This design was run with a modified .lib file in place of the original IHP SG13G2 PDK's. Gate delays, capacitances and power were changed (see the excerpt below), so these are not the results of the original IHP SG13G2. The PDK's .lef, .gds and wire RC files are unchanged.

$ cat src/rtl/flappy_pkg.sv
// Shared types and geometry for the scrolling pipe field.
package flappy_pkg;

  localparam int unsigned ROWS     = 16;
  localparam int unsigned COLS     = 16;
  localparam int unsigned GAP      = 4;
  localparam int unsigned OFFSET   = 2;
  localparam int unsigned SPACING  = 6;
  localparam int unsigned BIRD_COL = 3;
  localparam int unsigned PAT_W    = 3;
  localparam int unsigned CNT_W    = $clog2(SPACING);

  typedef enum logic [1:0] {S_IDLE, S_RUN, S_HALT} scroll_state_t;

  typedef logic [ROWS-1:0] column_t;

endpackage

$ cat src/rtl/pipe_column_gen.sv
// Builds one pipe column: all rows lit except a GAP-row opening placed by the pattern.
module pipe_column_gen #(
  parameter int unsigned ROWS   = 16,
  parameter int unsigned GAP    = 4,
  parameter int unsigned OFFSET = 2
) (
  input  logic [2:0]      pattern,
  output logic [ROWS-1:0] column_c
);

  localparam logic [ROWS-1:0] GAP_MASK = ROWS'((1 << GAP) - 1);

  int unsigned gap_lo;

  always_comb begin
    gap_lo   = OFFSET + 32'(pattern);
    column_c = ~(GAP_MASK << gap_lo);
  end

endmodule

$ cat src/rtl/pipe_scroller.sv
// Scroll FSM, pipe spacing counter, field shift register and bird-column pass detect.
module pipe_scroller
  import flappy_pkg::*;
(
  input  logic                       clk,
  input  logic                       reset_n,
  input  logic                       start,
  input  logic                       crash,
  input  logic                       tick,
  input  logic [PAT_W-1:0]           pattern,
  output logic                       lfsr_en,
  output logic [COLS-1:0][ROWS-1:0]  field,
  output logic                       pipe_pass,
  output logic                       running
);

  scroll_state_t    state, state_nxt;
  logic [CNT_W-1:0] space_cnt;
  column_t          pipe_col;
  column_t          new_col;
  logic             enter_run;
  logic             advance;

  pipe_column_gen #(
    .ROWS  (ROWS),
    .GAP   (GAP),
    .OFFSET(OFFSET)
  ) u_col_gen (
    .pattern (pattern),
    .column_c(pipe_col)
  );

  // crash outranks tick; start is only honoured outside RUN
  assign enter_run = (state != S_RUN) && start;
  assign advance   = (state == S_RUN) && tick && !crash;
  assign lfsr_en   = advance && (space_cnt == '0);
  assign new_col   = (space_cnt == '0) ? pipe_col : '0;

  always_comb begin
    state_nxt = state;
    case (state)
      S_IDLE:  if (start) state_nxt = S_RUN;
      S_RUN:   if (crash) state_nxt = S_HALT;
      S_HALT:  if (start) state_nxt = S_RUN;
      default: state_nxt = S_IDLE;
    endcase
  end

  always_ff @(posedge clk or negedge reset_n) begin
    if (!reset_n) begin
      state     <= S_IDLE;
      running   <= 1'b0;
      field     <= '0;
      space_cnt <= '0;
      pipe_pass <= 1'b0;
    end else begin
      state     <= state_nxt;
      running   <= (state_nxt == S_RUN);
      pipe_pass <= advance && (|field[BIRD_COL]);
      if (enter_run) begin
        field     <= '0;
        space_cnt <= '0;
      end else if (advance) begin
        field     <= {new_col, field[COLS-1:1]};
        space_cnt <= (space_cnt == CNT_W'(SPACING - 1)) ? '0 : space_cnt + CNT_W'(1);
      end
    end
  end

endmodule

$ cat config.mk
export PLATFORM = ihp-sg13g2
export DESIGN_NAME = pipe_scroller
export DESIGN_NICKNAME = d
export VERILOG_FILES = /design/src/rtl/flappy_pkg.sv /design/src/rtl/pipe_column_gen.sv /design/src/rtl/pipe_scroller.sv
export SDC_FILE = /design/constraint.sdc
export NUM_CORES = 1
export LEC_CHECK = 0
export ABC_AREA = 1
export ABC_CLOCK_PERIOD_IN_PS = 800
export BUFFER_PORTS_ARGS = -buffer_cell sg13g2_buf_2
export CAP_MARGIN = 30
export CORE_UTILIZATION = 25
export CTS_CLUSTER_DIAMETER = 200
export DETAILED_ROUTE_END_ITERATION = 10
export LIB_FILES = /design/modified/sg13g2_stdcell_typ_1p20V_25C.lib
export MAX_ROUTING_LAYER = Metal4
export SLEW_MARGIN = 10
export SYNTH_ARGS = -nofsm -noshare
export SYNTH_HDL_FRONTEND = slang
export SYNTH_SLANG_ARGS = --single-unit
$ cat constraint.sdc
create_clock -name clk -period 0.8 [get_ports clk]
set_input_delay 0 -clock clk [delete_from_list [all_inputs] [get_ports clk]]
set_output_delay 0 -clock clk [all_outputs]
set_load 0.02 [all_outputs]
$ cat ihp-sg13g2_excerpts/config.mk
# From ihp-sg13g2/config.mk (excerpt)
# A value set with ?= is a default, which the design's own settings replace.
export DONT_USE_CELLS += \
sg13g2_lgcp_1 \
sg13g2_sighold \
sg13g2_slgcp_1 \
sg13g2_dfrbp_2
export IO_PLACER_V ?= Metal2
export IO_PLACER_H ?= Metal3
export MIN_ROUTING_LAYER    ?= Metal2
export MAX_ROUTING_LAYER    ?= Metal5
$ cat ihp-sg13g2_excerpts/tech.lef
# From ihp-sg13g2/lef/sg13g2_tech.lef (excerpt)
LAYER Metal2
  TYPE ROUTING ;
  DIRECTION VERTICAL ;
  PITCH 0.48 ;
  WIDTH 0.20 ;
END Metal2
LAYER Metal3
  TYPE ROUTING ;
  DIRECTION HORIZONTAL ;
  PITCH 0.42 ;
  WIDTH 0.20 ;
END Metal3
LAYER Metal4
  TYPE ROUTING ;
  DIRECTION VERTICAL ;
  PITCH 0.48 ;
  WIDTH 0.20 ;
END Metal4
LAYER Metal5
  TYPE ROUTING ;
  DIRECTION HORIZONTAL ;
  PITCH 0.42 ;
  WIDTH 0.20 ;
END Metal5
# From ihp-sg13g2/lef/sg13g2_stdcell.lef (excerpt)
SITE CoreSite
  CLASS CORE ;
  SIZE 0.48 BY 3.78 ;
END CoreSite
$ cat ihp-sg13g2_excerpts/setRC.tcl
# From ihp-sg13g2/setRC.tcl (excerpt)
# kohm/um and pF/um, for estimates until the routed wires are extracted.
set_layer_rc -layer Metal2 -resistance 2.53519E-03 -capacitance 1.69121E-04
set_layer_rc -layer Metal3 -resistance 1.54329E-03 -capacitance 1.82832E-04
set_layer_rc -layer Metal4 -resistance 6.31424E-04 -capacitance 1.66454E-04
set_layer_rc -layer Metal5 -resistance 6.84051E-04 -capacitance 8.57431E-05
set_wire_rc -signal -resistance 2.07259E-03 -capacitance 1.73072E-04
set_wire_rc -clock -resistance 2.48603E-03 -capacitance 1.44812E-04
$ cat ihp-sg13g2_excerpts/modified/cells.lib
/* Modified .lib (not the original IHP SG13G2 values) */
/* Excerpt of the modified library that the flow read. Cells: for some kinds of gate, the type with
   the most instances after synthesis of run 1. It also covers part of the worst setup path after
   synthesis of run 1. Delay tables are given for some arcs of that path, cut to the rows and
   columns near its slews and loads. The other tables are samples, cut to their first index points.
   Everything else is left out. */
/* /design/modified/sg13g2_stdcell_typ_1p20V_25C.lib (modified) */
library (sg13g2_stdcell_typ_1p20V_25C) {
  delay_model : table_lookup;
  capacitive_load_unit (1,pf);
  leakage_power_unit : "1pW";
  time_unit : "1ns";
  voltage_unit : "1V";
  input_threshold_pct_fall : 50;
  input_threshold_pct_rise : 50;
  nom_voltage : 1.2;
  output_threshold_pct_fall : 50;
  output_threshold_pct_rise : 50;
  slew_lower_threshold_pct_fall : 20;
  slew_lower_threshold_pct_rise : 20;
  slew_upper_threshold_pct_fall : 80;
  slew_upper_threshold_pct_rise : 80;
  power_lut_template (POWER_7x7ds1) {
    variable_1 : input_transition_time;
    variable_2 : total_output_net_capacitance;
  }
  lu_table_template (TIMING_DELAY_7x7ds1) {
    variable_1 : input_net_transition;
    variable_2 : total_output_net_capacitance;
  }
  power_lut_template (passive_POWER_7x1ds1) {
    variable_1 : input_transition_time;
  }
  cell (sg13g2_a21oi_1) {
    area : 9.072;
    cell_leakage_power : 115.622;
    pin (Y) {
      direction : "output";
      function : "!((A1*A2)+B1)";
      timing () {
        related_pin : "A1";
        timing_sense : negative_unate;
        timing_type : combinational;
        cell_rise (TIMING_DELAY_7x7ds1) {
          index_1 ("0.0186, 0.0966");
          index_2 ("0.001, 0.0234");
          values ( \
            "0.027677, 0.105435", \
            "0.0428622, 0.124586" \
          );
        }
      }
    }
    pin (A1) {
      direction : "input";
      capacitance : 0.0029235;
    }
    pin (A2) {
      direction : "input";
      capacitance : 0.00295801;
    }
    pin (B1) {
      direction : "input";
      capacitance : 0.00279194;
    }
  }
  cell (sg13g2_buf_1) {
    area : 7.2576;
    cell_leakage_power : 100.388;
    pin (X) {
      direction : "output";
      function : "A";
    }
    pin (A) {
      direction : "input";
      capacitance : 0.00176544;
    }
  }
  cell (sg13g2_buf_16) {
    area : 45.36;
    pin (X) {
      direction : "output";
      function : "A";
      timing () {
        related_pin : "A";
        timing_sense : positive_unate;
        timing_type : combinational;
        cell_rise (TIMING_DELAY_7x7ds1) {
          index_1 ("0.0186, 0.0966");
          index_2 ("0.001, 0.3744");
          values ( \
            "0.0458951, 0.106552", \
            "0.0767602, 0.138396" \
          );
        }
      }
    }
    pin (A) {
      direction : "input";
      capacitance : 0.0132989;
    }
  }
  cell (sg13g2_dfrbpq_1) {
    area : 48.9888;
    cell_leakage_power : 408.413;
    pin (Q) {
      direction : "output";
      function : "IQ";
      timing () {
        related_pin : "CLK";
        timing_sense : non_unate;
        timing_type : rising_edge;
        cell_rise (TIMING_DELAY_7x7ds1) {
          index_1 ("0.0186, 0.0966");
          index_2 ("0.0234, 0.039, 0.0648");
          values ( \
            "0.135149, 0.161572, 0.205413", \
            "0.158418, 0.184912, 0.228534" \
          );
        }
      }
    }
    pin (CLK) {
      direction : "input";
      capacitance : 0.00188338;
      internal_power () {
        rise_power (passive_POWER_7x1ds1) {
          index_1 ("0.0186, 0.0966");
          values ( \
            "0.0108259, 0.0104473" \
          );
        }
      }
    }
    pin (D) {
      direction : "input";
      capacitance : 0.000965342;
    }
    pin (RESET_B) {
      direction : "input";
      capacitance : 0.00345893;
    }
    ff (IQ,IQN) {
      clear : "RESET_B'";
      clocked_on : "CLK";
      next_state : "D";
    }
  }
  cell (sg13g2_inv_1) {
    area : 5.4432;
    cell_leakage_power : 40.322;
    pin (Y) {
      direction : "output";
      function : "!(A)";
    }
    pin (A) {
      direction : "input";
      capacitance : 0.00229396;
    }
  }
  cell (sg13g2_inv_4) {
    area : 10.8864;
    pin (Y) {
      direction : "output";
      function : "!(A)";
      timing () {
        related_pin : "A";
        timing_sense : negative_unate;
        timing_type : combinational;
        cell_fall (TIMING_DELAY_7x7ds1) {
          index_1 ("0.0186, 0.0966");
          index_2 ("0.001, 0.0936, 0.156");
          values ( \
            "0.0130117, 0.0576914, 0.0855544", \
            "0.0255842, 0.0941416, 0.124453" \
          );
        }
      }
    }
    pin (A) {
      direction : "input";
      capacitance : 0.00897688;
    }
  }
  cell (sg13g2_nand3_1) {
    area : 9.072;
    cell_leakage_power : 68.876;
    pin (Y) {
      direction : "output";
      function : "!(A*B*C)";
      timing () {
        related_pin : "A";
        timing_sense : negative_unate;
        timing_type : combinational;
        cell_fall (TIMING_DELAY_7x7ds1) {
          index_1 ("0.0186, 0.0966");
          index_2 ("0.001, 0.0234");
          values ( \
            "0.0246006, 0.100936", \
            "0.0388755, 0.121565" \
          );
        }
      }
      internal_power () {
        related_pin : "C";
        rise_power (POWER_7x7ds1) {
          index_1 ("0.0186, 0.0966, 0.174");
          index_2 ("0.001, 0.0234");
          values ( \
            "0.00223524, 0.00224656", \
            "0.00203345, 0.00214516", \
            "0.00209037, 0.00209155" \
          );
        }
      }
    }
    pin (A) {
      direction : "input";
      capacitance : 0.00241901;
    }
    pin (B) {
      direction : "input";
      capacitance : 0.00252797;
    }
    pin (C) {
      direction : "input";
      capacitance : 0.0025025;
    }
  }
  cell (sg13g2_nor2_1) {
    area : 7.2576;
    cell_leakage_power : 59.7049;
    pin (Y) {
      direction : "output";
      function : "!(A+B)";
    }
    pin (A) {
      direction : "input";
      capacitance : 0.0022197;
    }
    pin (B) {
      direction : "input";
      capacitance : 0.00213091;
    }
  }
  cell (sg13g2_nor2_2) {
    area : 10.8864;
    pin (Y) {
      direction : "output";
      function : "!(A+B)";
      timing () {
        related_pin : "B";
        timing_sense : negative_unate;
        timing_type : combinational;
        cell_rise (TIMING_DELAY_7x7ds1) {
          index_1 ("0.0186, 0.0966, 0.174");
          index_2 ("0.001, 0.0234");
          values ( \
            "0.0186365, 0.0595903", \
            "0.0309509, 0.0799452", \
            "0.0372876, 0.0969678" \
          );
        }
      }
    }
    pin (A) {
      direction : "input";
      capacitance : 0.00423642;
    }
    pin (B) {
      direction : "input";
      capacitance : 0.00409115;
    }
  }
  cell (sg13g2_o21ai_1) {
    area : 9.072;
    cell_leakage_power : 82.316;
    pin (Y) {
      direction : "output";
      function : "!((A1+A2)*B1)";
      timing () {
        related_pin : "A2";
        timing_sense : negative_unate;
        timing_type : combinational;
        cell_fall (TIMING_DELAY_7x7ds1) {
          index_1 ("0.0186, 0.0966");
          index_2 ("0.001, 0.0234");
          values ( \
            "0.0267392, 0.0908976", \
            "0.0425446, 0.114744" \
          );
        }
      }
      internal_power () {
        related_pin : "B1";
        rise_power (POWER_7x7ds1) {
          index_1 ("0.0186, 0.0966, 0.174");
          index_2 ("0.001, 0.0234, 0.039");
          values ( \
            "0.000949377, 0.00123727, 0.001233", \
            "0.000863401, 0.00110496, 0.00112681", \
            "0.000946523, 0.00102387, 0.00110031" \
          );
        }
      }
    }
    pin (A1) {
      direction : "input";
      capacitance : 0.00259609;
    }
    pin (A2) {
      direction : "input";
      capacitance : 0.00257226;
    }
    pin (B1) {
      direction : "input";
      capacitance : 0.00247142;
    }
  }
  cell (sg13g2_xor2_1) {
    area : 14.5152;
    cell_leakage_power : 129.372;
    pin (X) {
      direction : "output";
      function : "(A^B)";
      timing () {
        related_pin : "A";
        timing_sense : non_unate;
        timing_type : combinational;
        cell_rise (TIMING_DELAY_7x7ds1) {
          index_1 ("0.0186, 0.0966, 0.174");
          index_2 ("0.001, 0.0234");
          values ( \
            "0.0328867, 0.106774", \
            "0.0489102, 0.12531", \
            "0.058716, 0.140913" \
          );
        }
      }
    }
    pin (A) {
      direction : "input";
      capacitance : 0.00551546;
    }
    pin (B) {
      direction : "input";
      capacitance : 0.00493019;
    }
  }
}
Results with the modified .lib:
---- Cells and area after synthesis of run 1, for the excerpt's cell types ----
instances and area
  cell                           count  area (um2)
  dfrbpq_1                       198    9,699.8
  inv_1                          164    892.7
  o21ai_1                        158    1,433.4
  nand3_1                        135    1,224.7
  buf_1                          69     500.8
  a21oi_1                        49     444.5
  buf_16                         12     544.3
  nor2_1                         4      29.0
  xor2_1                         1      14.5
  inv_4                          1      10.9
  nor2_2                         1      10.9
  types not in the excerpt (13)  149    1,475.1
  all cells                      941    16,280.6

---- Worst setup path after synthesis of run 1, arc by arc ----
No wires, ideal clock.
launch
  path kind ............................... reg2reg
  clock arrival at the launching flip-flop .. 0.0000 ns
arc by arc
  cell      pins      transitions   slew at the input (ns)  fanout  load (pF)  cell delay (ns)
  dfrbpq_1  CLK to Q  rise to rise  0.0000                  3       0.0341     0.1478
  inv_4     A to Y    rise to fall  0.0891                  3       0.0088     0.0299
  nor2_2    B to Y    fall to rise  0.0198                  1       0.0024     0.0215
  nand3_1   A to Y    rise to fall  0.0171                  1       0.0066     0.0433
  buf_8     A to X    fall to fall  0.0437                  10      0.0267     0.0690
  nand2_2   A to Y    fall to rise  0.0216                  1       0.0135     0.0221
  buf_16    A to X    rise to rise  0.0239                  8       0.0400     0.0543
  buf_16    A to X    rise to rise  0.0198                  10      0.1352     0.0682
  buf_16    A to X    rise to rise  0.0387                  10      0.0272     0.0581
  o21ai_1   A2 to Y   rise to fall  0.0178                  1       0.0010     0.0265
end of the path
  arrival ................................. 0.5407 ns
  required time ........................... 0.7284 ns
  slack ................................... 0.1877 ns

Results with the modified .lib:
==> results.json, run 1 <==
{
  "routed_via_density": 5.72,
  "crit_chain": "inv_4 > nor2_2 > nand3_1 > buf_1 > nand2_2 > buf_4 > buf_2 > buf_2 > o21ai_1",
  "num_vias": 7420,
  "synthMuxAreaShare_pct": 0,
  "hold_viol_final": 0,
  "synth_top_cell_by_area": "dfrbpq_1",
  "synth_comb_area_leader": "buffers and inverters",
  "yosys_warnings": 1,
  "cp-end-kind": "register",
  "outcome": "finished, violations left",
  "cts_tree": "done",
  "multi_input_area_um2": 3960,
  "post-synth-top-count-cell": "dfrbpq_1",
  "drc": 0,
  "max_slew_margin_pct": 93.1,
  "cts_buffer_depth": 3,
  "yosys-top-cells-area": "dfrbpq_1, o21ai_1, nand3_1, inv_1, nand2_1",
  "grt_pass1_vias": 7662,
  "nets": 1301,
  "regArea_um2": 9700,
  "drv_fanout": 1,
  "coreArea_um2": 64600,
  "syn_area_um2": 16300,
  "cts_buffers": 49,
  "crit_top_cell": "buf_2",
  "ys_seq_area_share_pct": 59.6,
  "totalNegativeSetupSlack_ps": 0,
  "synth-simple-area-share_pct": 12.5,
  "preCtsSetupSlack_ps": 31.8,
  "grt_max_degree": 17,
  "ant_nets": 0,
  "holdWs_ps": 45.9,
  "worstPathArrival_ps": 940,
  "clk_latency_ps": 270,
  "syn_to_final_growth_pct": 22.5,
  "io_buffers": 266,
  "setup_viol_count_final": 0,
  "violations": "fanout limit",
  "die-area_um2": 84200,
  "die_w_um": 290,
  "final_cell_area_um2": 19900,
  "synth-main-ff-cell": "dfrbpq_1",
  "power.total_mw": 23.6,
  "layout-drive-gt1-share_pct": 29.0,
  "placed_area_um2": 18100,
  "period_needed_ps": 741,
  "row_count": 67,
  "post-dp-hpwl_um": 32100,
  "wl_per_cell_um": 31.5,
  "cts_root_buf": "buf_8",
  "start_util_pct": 25.2,
  "fin_crit_sh_pct": 92.7,
  "grtUsageTotal_pct": 8.66,
  "final_cells": 1297,
  "diodes": 0,
  "taps": 0,
  "die_h_um": 290,
  "path_class": "reg -> reg",
  "first_iter_violations": 432,
  "grt_overflow": 0,
  "synth_top_area_share_pct": 59.6,
  "synth_cell_types": 24,
  "fill_cells": 4271,
  "critPathSlowestCell": "dfrbpq_2",
  "min_path_type": "in -> async",
  "place_congestion": 0.702,
  "routed_wl_um": 40800,
  "grt_pass1_wl_um": 59400,
  "synth-seq-cells": 198,
  "cts_sinks": 198,
  "tightest_slew_ps": 172,
  "timing.fmax_ghz": 1.35,
  "synth_xor_area_share_pct": 0.0892,
  "fin_util_pct": 30.9,
  "htree_levels": 5,
  "first_pass_iters": 4,
  "ios": 267,
  "synth-compound-area-share_pct": 11.7,
  "critPathRequiredTime_ps": 1000,
  "power_density_nw_per_um2": 1180,
  "antenna_found_initial": 0,
  "drv_cap": 0,
  "clock_skew_ps": 3.41,
  "syn_area_per_cell_um2": 17.3,
  "startpoint_type": "register",
  "synth_common_cells": "dfrbpq_1, inv_1, o21ai_1",
  "critPathMaxStageDelay_ps": 120,
  "p_leak_nw": 2860,
  "critPathMaxFanout": 7,
  "ir_drop_mv": 12.1,
  "place_inst": 1231,
  "synth_nets": 949,
  "syn_inst": 941,
  "path_clk_slew_ps": 20,
  "slew_viol_final": 0,
  "layout_setup_ws_ps": 58.6
}
[cells by family after synthesis]
logic type | Yosys count
and+or+nand+nor | 241
buffers and inverters | 292
xor gates and xnor gates | 1
AOI/OAI and AO/OA | 209
DFF | 198
[path summary, 6_finish.rpt]
kind                             from            to  slack [ps]  depth (start not counted)
setup / recovery             state[0]     field[42]          60                          9
hold / removal                reset_n    field[115]          50                          2
setup reg to reg             state[0]     field[42]          60                          9
hold reg to reg             field[98]     field[82]         170                          2
max in group asynchronous     reset_n  space_cnt[1]         510                          4
min in group clk           pattern[2]    field[245]         170                          4
[state kept, by name, summed over array words and instances, names as in the netlist]
register	count
pipe_pass	1
field	192
space_cnt	3
state	2
[routing by layer]
layer,vias to the layer above,wire (um),GRT usage [%]
Metal5,-,0,-
Metal4,0,778,0.107
Metal3,118,19100,10.5
Metal2,3462,21000,14.9
Metal1,3840,-,-
[layout by cell type, fill, tap and decap left out, drive strengths merged, types with 2 or more instances in the layout]
cell / instances
a21oi: 49
nor2: 5
inv: 166
buf: 474
dfrbpq: 198
nand4: 3
nor2b: 2
nand2: 92
nor3: 3
o21ai: 158
nand3: 135
dlygate4sd3: 8
[critical path: cells and delay by family (launching register included)]
| family | cells | cell delay, ps |
|---|---|---|
| AND/OR/NAND/NOR | 3 | 120 |
| flip-flops | 1 | 120 |
| buffers and inverters | 5 | 360 |
| AO/OA/AOI/OAI | 1 | 60 |
[layout make-up]
cell class                 instances  area share [%]
clock buffer                      55            7.82
inverter                         166            4.57
multi-input combinational        451            19.8
sequential                       198            48.6
timing repair buffer             427            19.1
[power breakdown]
part	switching [mW]	internal [mW]
clock network	2.61	4.42
logic	1.62	0.711
registers	0.303	13.9
total	4.54	19.0
[what timing repair did]
item	in CTS	in global routing
setup endpoints to repair	1	85
hold endpoints to repair	22	0
hold buffers	8	0
gates resized for setup	6	21
setup buffers	2	1
(Power assumes the default switching activity.)
==> run 2, diff against run 1 <==
ABC_AREA = unset   (was 1)
SKIP_CTS_REPAIR_TIMING = 1   (was unset)
Results with the modified .lib:
==> run 2 against run 1 <==
  * The flow still finishes with violations (fanout limit)
  * Via count up 16%
  * Critical endpoint is now lfsr_en
  * Largest cell class unchanged
  * Sequential cell count unchanged
  * Clock-buffer cell count unchanged
  * Cell count up 5.5%
  * Area after synthesis up 2.7%
  * Die area up 2.3%
==> results.json, run 2 <==
{
  "outcome": "finished, violations left",
  "violations": "fanout limit",
  "die_w_um": 294,
  "layout_setup_ws_ps": 30.2,
  "die-area_um2": 86200,
  "p_leak_nw": 2910,
  "cts_buffers": 49,
  "post-synth-top-count-cell": "dfrbpq_1",
  "grtUsageTotal_pct": 9.38,
  "hold_viol_final": 0,
  "rr_startpoint": "state[1]",
  "rsz0062_at_grt": "yes",
  "diodes": 0,
  "synth_top_area_share_pct": 58.0,
  "final_cells": 1368,
  "worstPathArrival_ps": 770,
  "nets": 1372,
  "grt_overflow": 0,
  "setup_viol_count_final": 0,
  "wl_per_cell_um": 33.3,
  "power_density_nw_per_um2": 1060,
  "max_slew_margin_pct": 93.7,
  "routed_via_density": 6.30,
  "final_cell_area_um2": 21200,
  "synth_cell_types": 24,
  "synth-main-ff-cell": "dfrbpq_1",
  "num_vias": 8620,
  "fin_crit_sh_pct": 96.2,
  "yosys_warnings": 1,
  "row_count": 68,
  "place_congestion": 0.717,
  "min_path_type": "in -> reg",
  "io_buffers": 266,
  "startpoint_type": "register",
  "syn_inst": 984,
  "cts_buffer_depth": 3,
  "grt_pass1_wl_um": 67200,
  "clock_skew_ps": 7.68,
  "start_util_pct": 25.2,
  "layout-drive-gt1-share_pct": 29.0,
  "yosys-top-cells-area": "dfrbpq_1, o21ai_1, nand3_1, a21oi_1, buf_1",
  "post-dp-hpwl_um": 35900,
  "drc": 0,
  "period_needed_ps": 770,
  "grt_pass1_vias": 8898,
  "timing.fmax_ghz": 1.30,
  "path_class": "reg -> out",
  "taps": 0,
  "path_clk_slew_ps": 20,
  "synth_top_cell_by_area": "dfrbpq_1",
  "layout_commonest_cell": "buf_2",
  "htree_levels": 5,
  "clk_latency_ps": 280,
  "syn_area_per_cell_um2": 17.0,
  "cts_sinks": 198,
  "ir_drop_mv": 9.51,
  "syn_to_final_growth_pct": 26.8,
  "die_h_um": 294,
  "reg_top3": "field (192), space_cnt (3), state (2)",
  "ys_seq_area_share_pct": 58.0,
  "ios": 267,
  "routed_wl_um": 45600,
  "antenna_found_initial": 0,
  "hp-start": "crash",
  "preCtsSetupSlack_ps": -33.9,
  "synth_common_cells": "dfrbpq_1, o21ai_1, nand3_1",
  "first_iter_violations": 548,
  "critPathMaxFanout": 5,
  "syn_area_um2": 16700,
  "cp-end-kind": "output pin",
  "synth-seq-cells": 198,
  "fin_util_pct": 31.9,
  "drv_cap": 0,
  "regMostFlops": "field",
  "cts_tree": "done",
  "ant_nets": 0,
  "drv_fanout": 1,
  "final_cell_mix": "buf_2, dfrbpq_1, o21ai_1, nand3_1, a21oi_1",
  "largest_reg_flops": 192,
  "slew_viol_final": 0,
  "cts_root_buf": "buf_8",
  "placed_area_um2": 19300,
  "coreArea_um2": 66400,
  "grt_max_degree": 17,
  "critPathRequiredTime_ps": 800,
  "holdWs_ps": 5.50,
  "first_pass_iters": 5,
  "synth_nets": 992,
  "place_inst": 1302,
  "tightest_slew_ps": 158,
  "worstSetupStartpoint": "state[0]"
}
[run 2: cell count changes in the layout (fill, tap and decap cells not counted), moves of 3 or more]
cell     change
buf_2       +31
nand3_1     +50
o21ai_1     +34
mux2_1       +6
nand2_1     -88
inv_1      -122
nor4_1       +3
buf_1       +46
buf_4        -5
nand4_1      +5
a21oi_1    +111
nand2_2      -3
[run 2: routing by layer]
| layer | vias to the layer above | part of all wire, % | GRT usage (%) | routed length, um |
|---|---|---|---|---|
| Metal5 | - | 0 | - | 0 |
| Metal4 | 0 | 1.8 | 0 | 827 |
| Metal3 | 171 | 48 | 11.6 | 21700 |
| Metal2 | 4123 | 51 | 15.9 | 23000 |
| Metal1 | 4326 | - | - | - |
[run 2: path summary, 6_finish.rpt]
kind / to / slack [ps] / depth (start not counted)
worst max-delay path: lfsr_en / 30 / 7
worst min-delay path: field[55] / 5 / 5
worst max register to register: field[62] / 50 / 6
worst min register to register: field[12] / 170 / 2
max in group asynchronous: field[164] / 490 / 3
min in group asynchronous: field[33] / 70 / 2
[run 2: critical path: stages, from the launching register on]
cell and delay (ps):
dfrbpq_1 110, nor2b_2 80, buf_8 70, buf_16 50
buf_16 50, nand3_1 50, inv_2 30, buf_8 60
[run 2: cell type report]
class                      count  area, um^2
fill                        4364       45200
sequential                   198        9700
multi-input combinational    574        5310
timing repair buffer         498        4390
clock buffer                  55        1560
inverter                      43         236
[run 2: cell families (layout without fill, tap and decap cells)]
kind of cell / count (synthesis) / in the layout / share of synthesized area (%)
xor gates and xnor gates: 1 / 1 / 0.0869
and+or+nand+nor: 213 / 213 / 11.7
muxes: 6 / 6 / 0.651
DFF: 198 / 198 / 58.0
AOI/OAI and AO/OA: 354 / 354 / 19.2
buffers and inverters: 212 / 596 / 10.3
[run 2: power breakdown]
group	switching (mW)	internal (mW)	total (mW)
clock	2.61	4.41	7.02
sequential	0.0941	13.4	13.5
combinational	1.46	0.578	2.04
[run 2: metrics by stage]
stage          power [mW]  setup TNS (ps)
6_report             22.5               0
5_1_grt              23.3            -597
4_1_cts              22.4            -309
3_5_place_dp         15.4            -304
3_3_place_gp         15.4            -312
2_1_floorplan        14.7               0
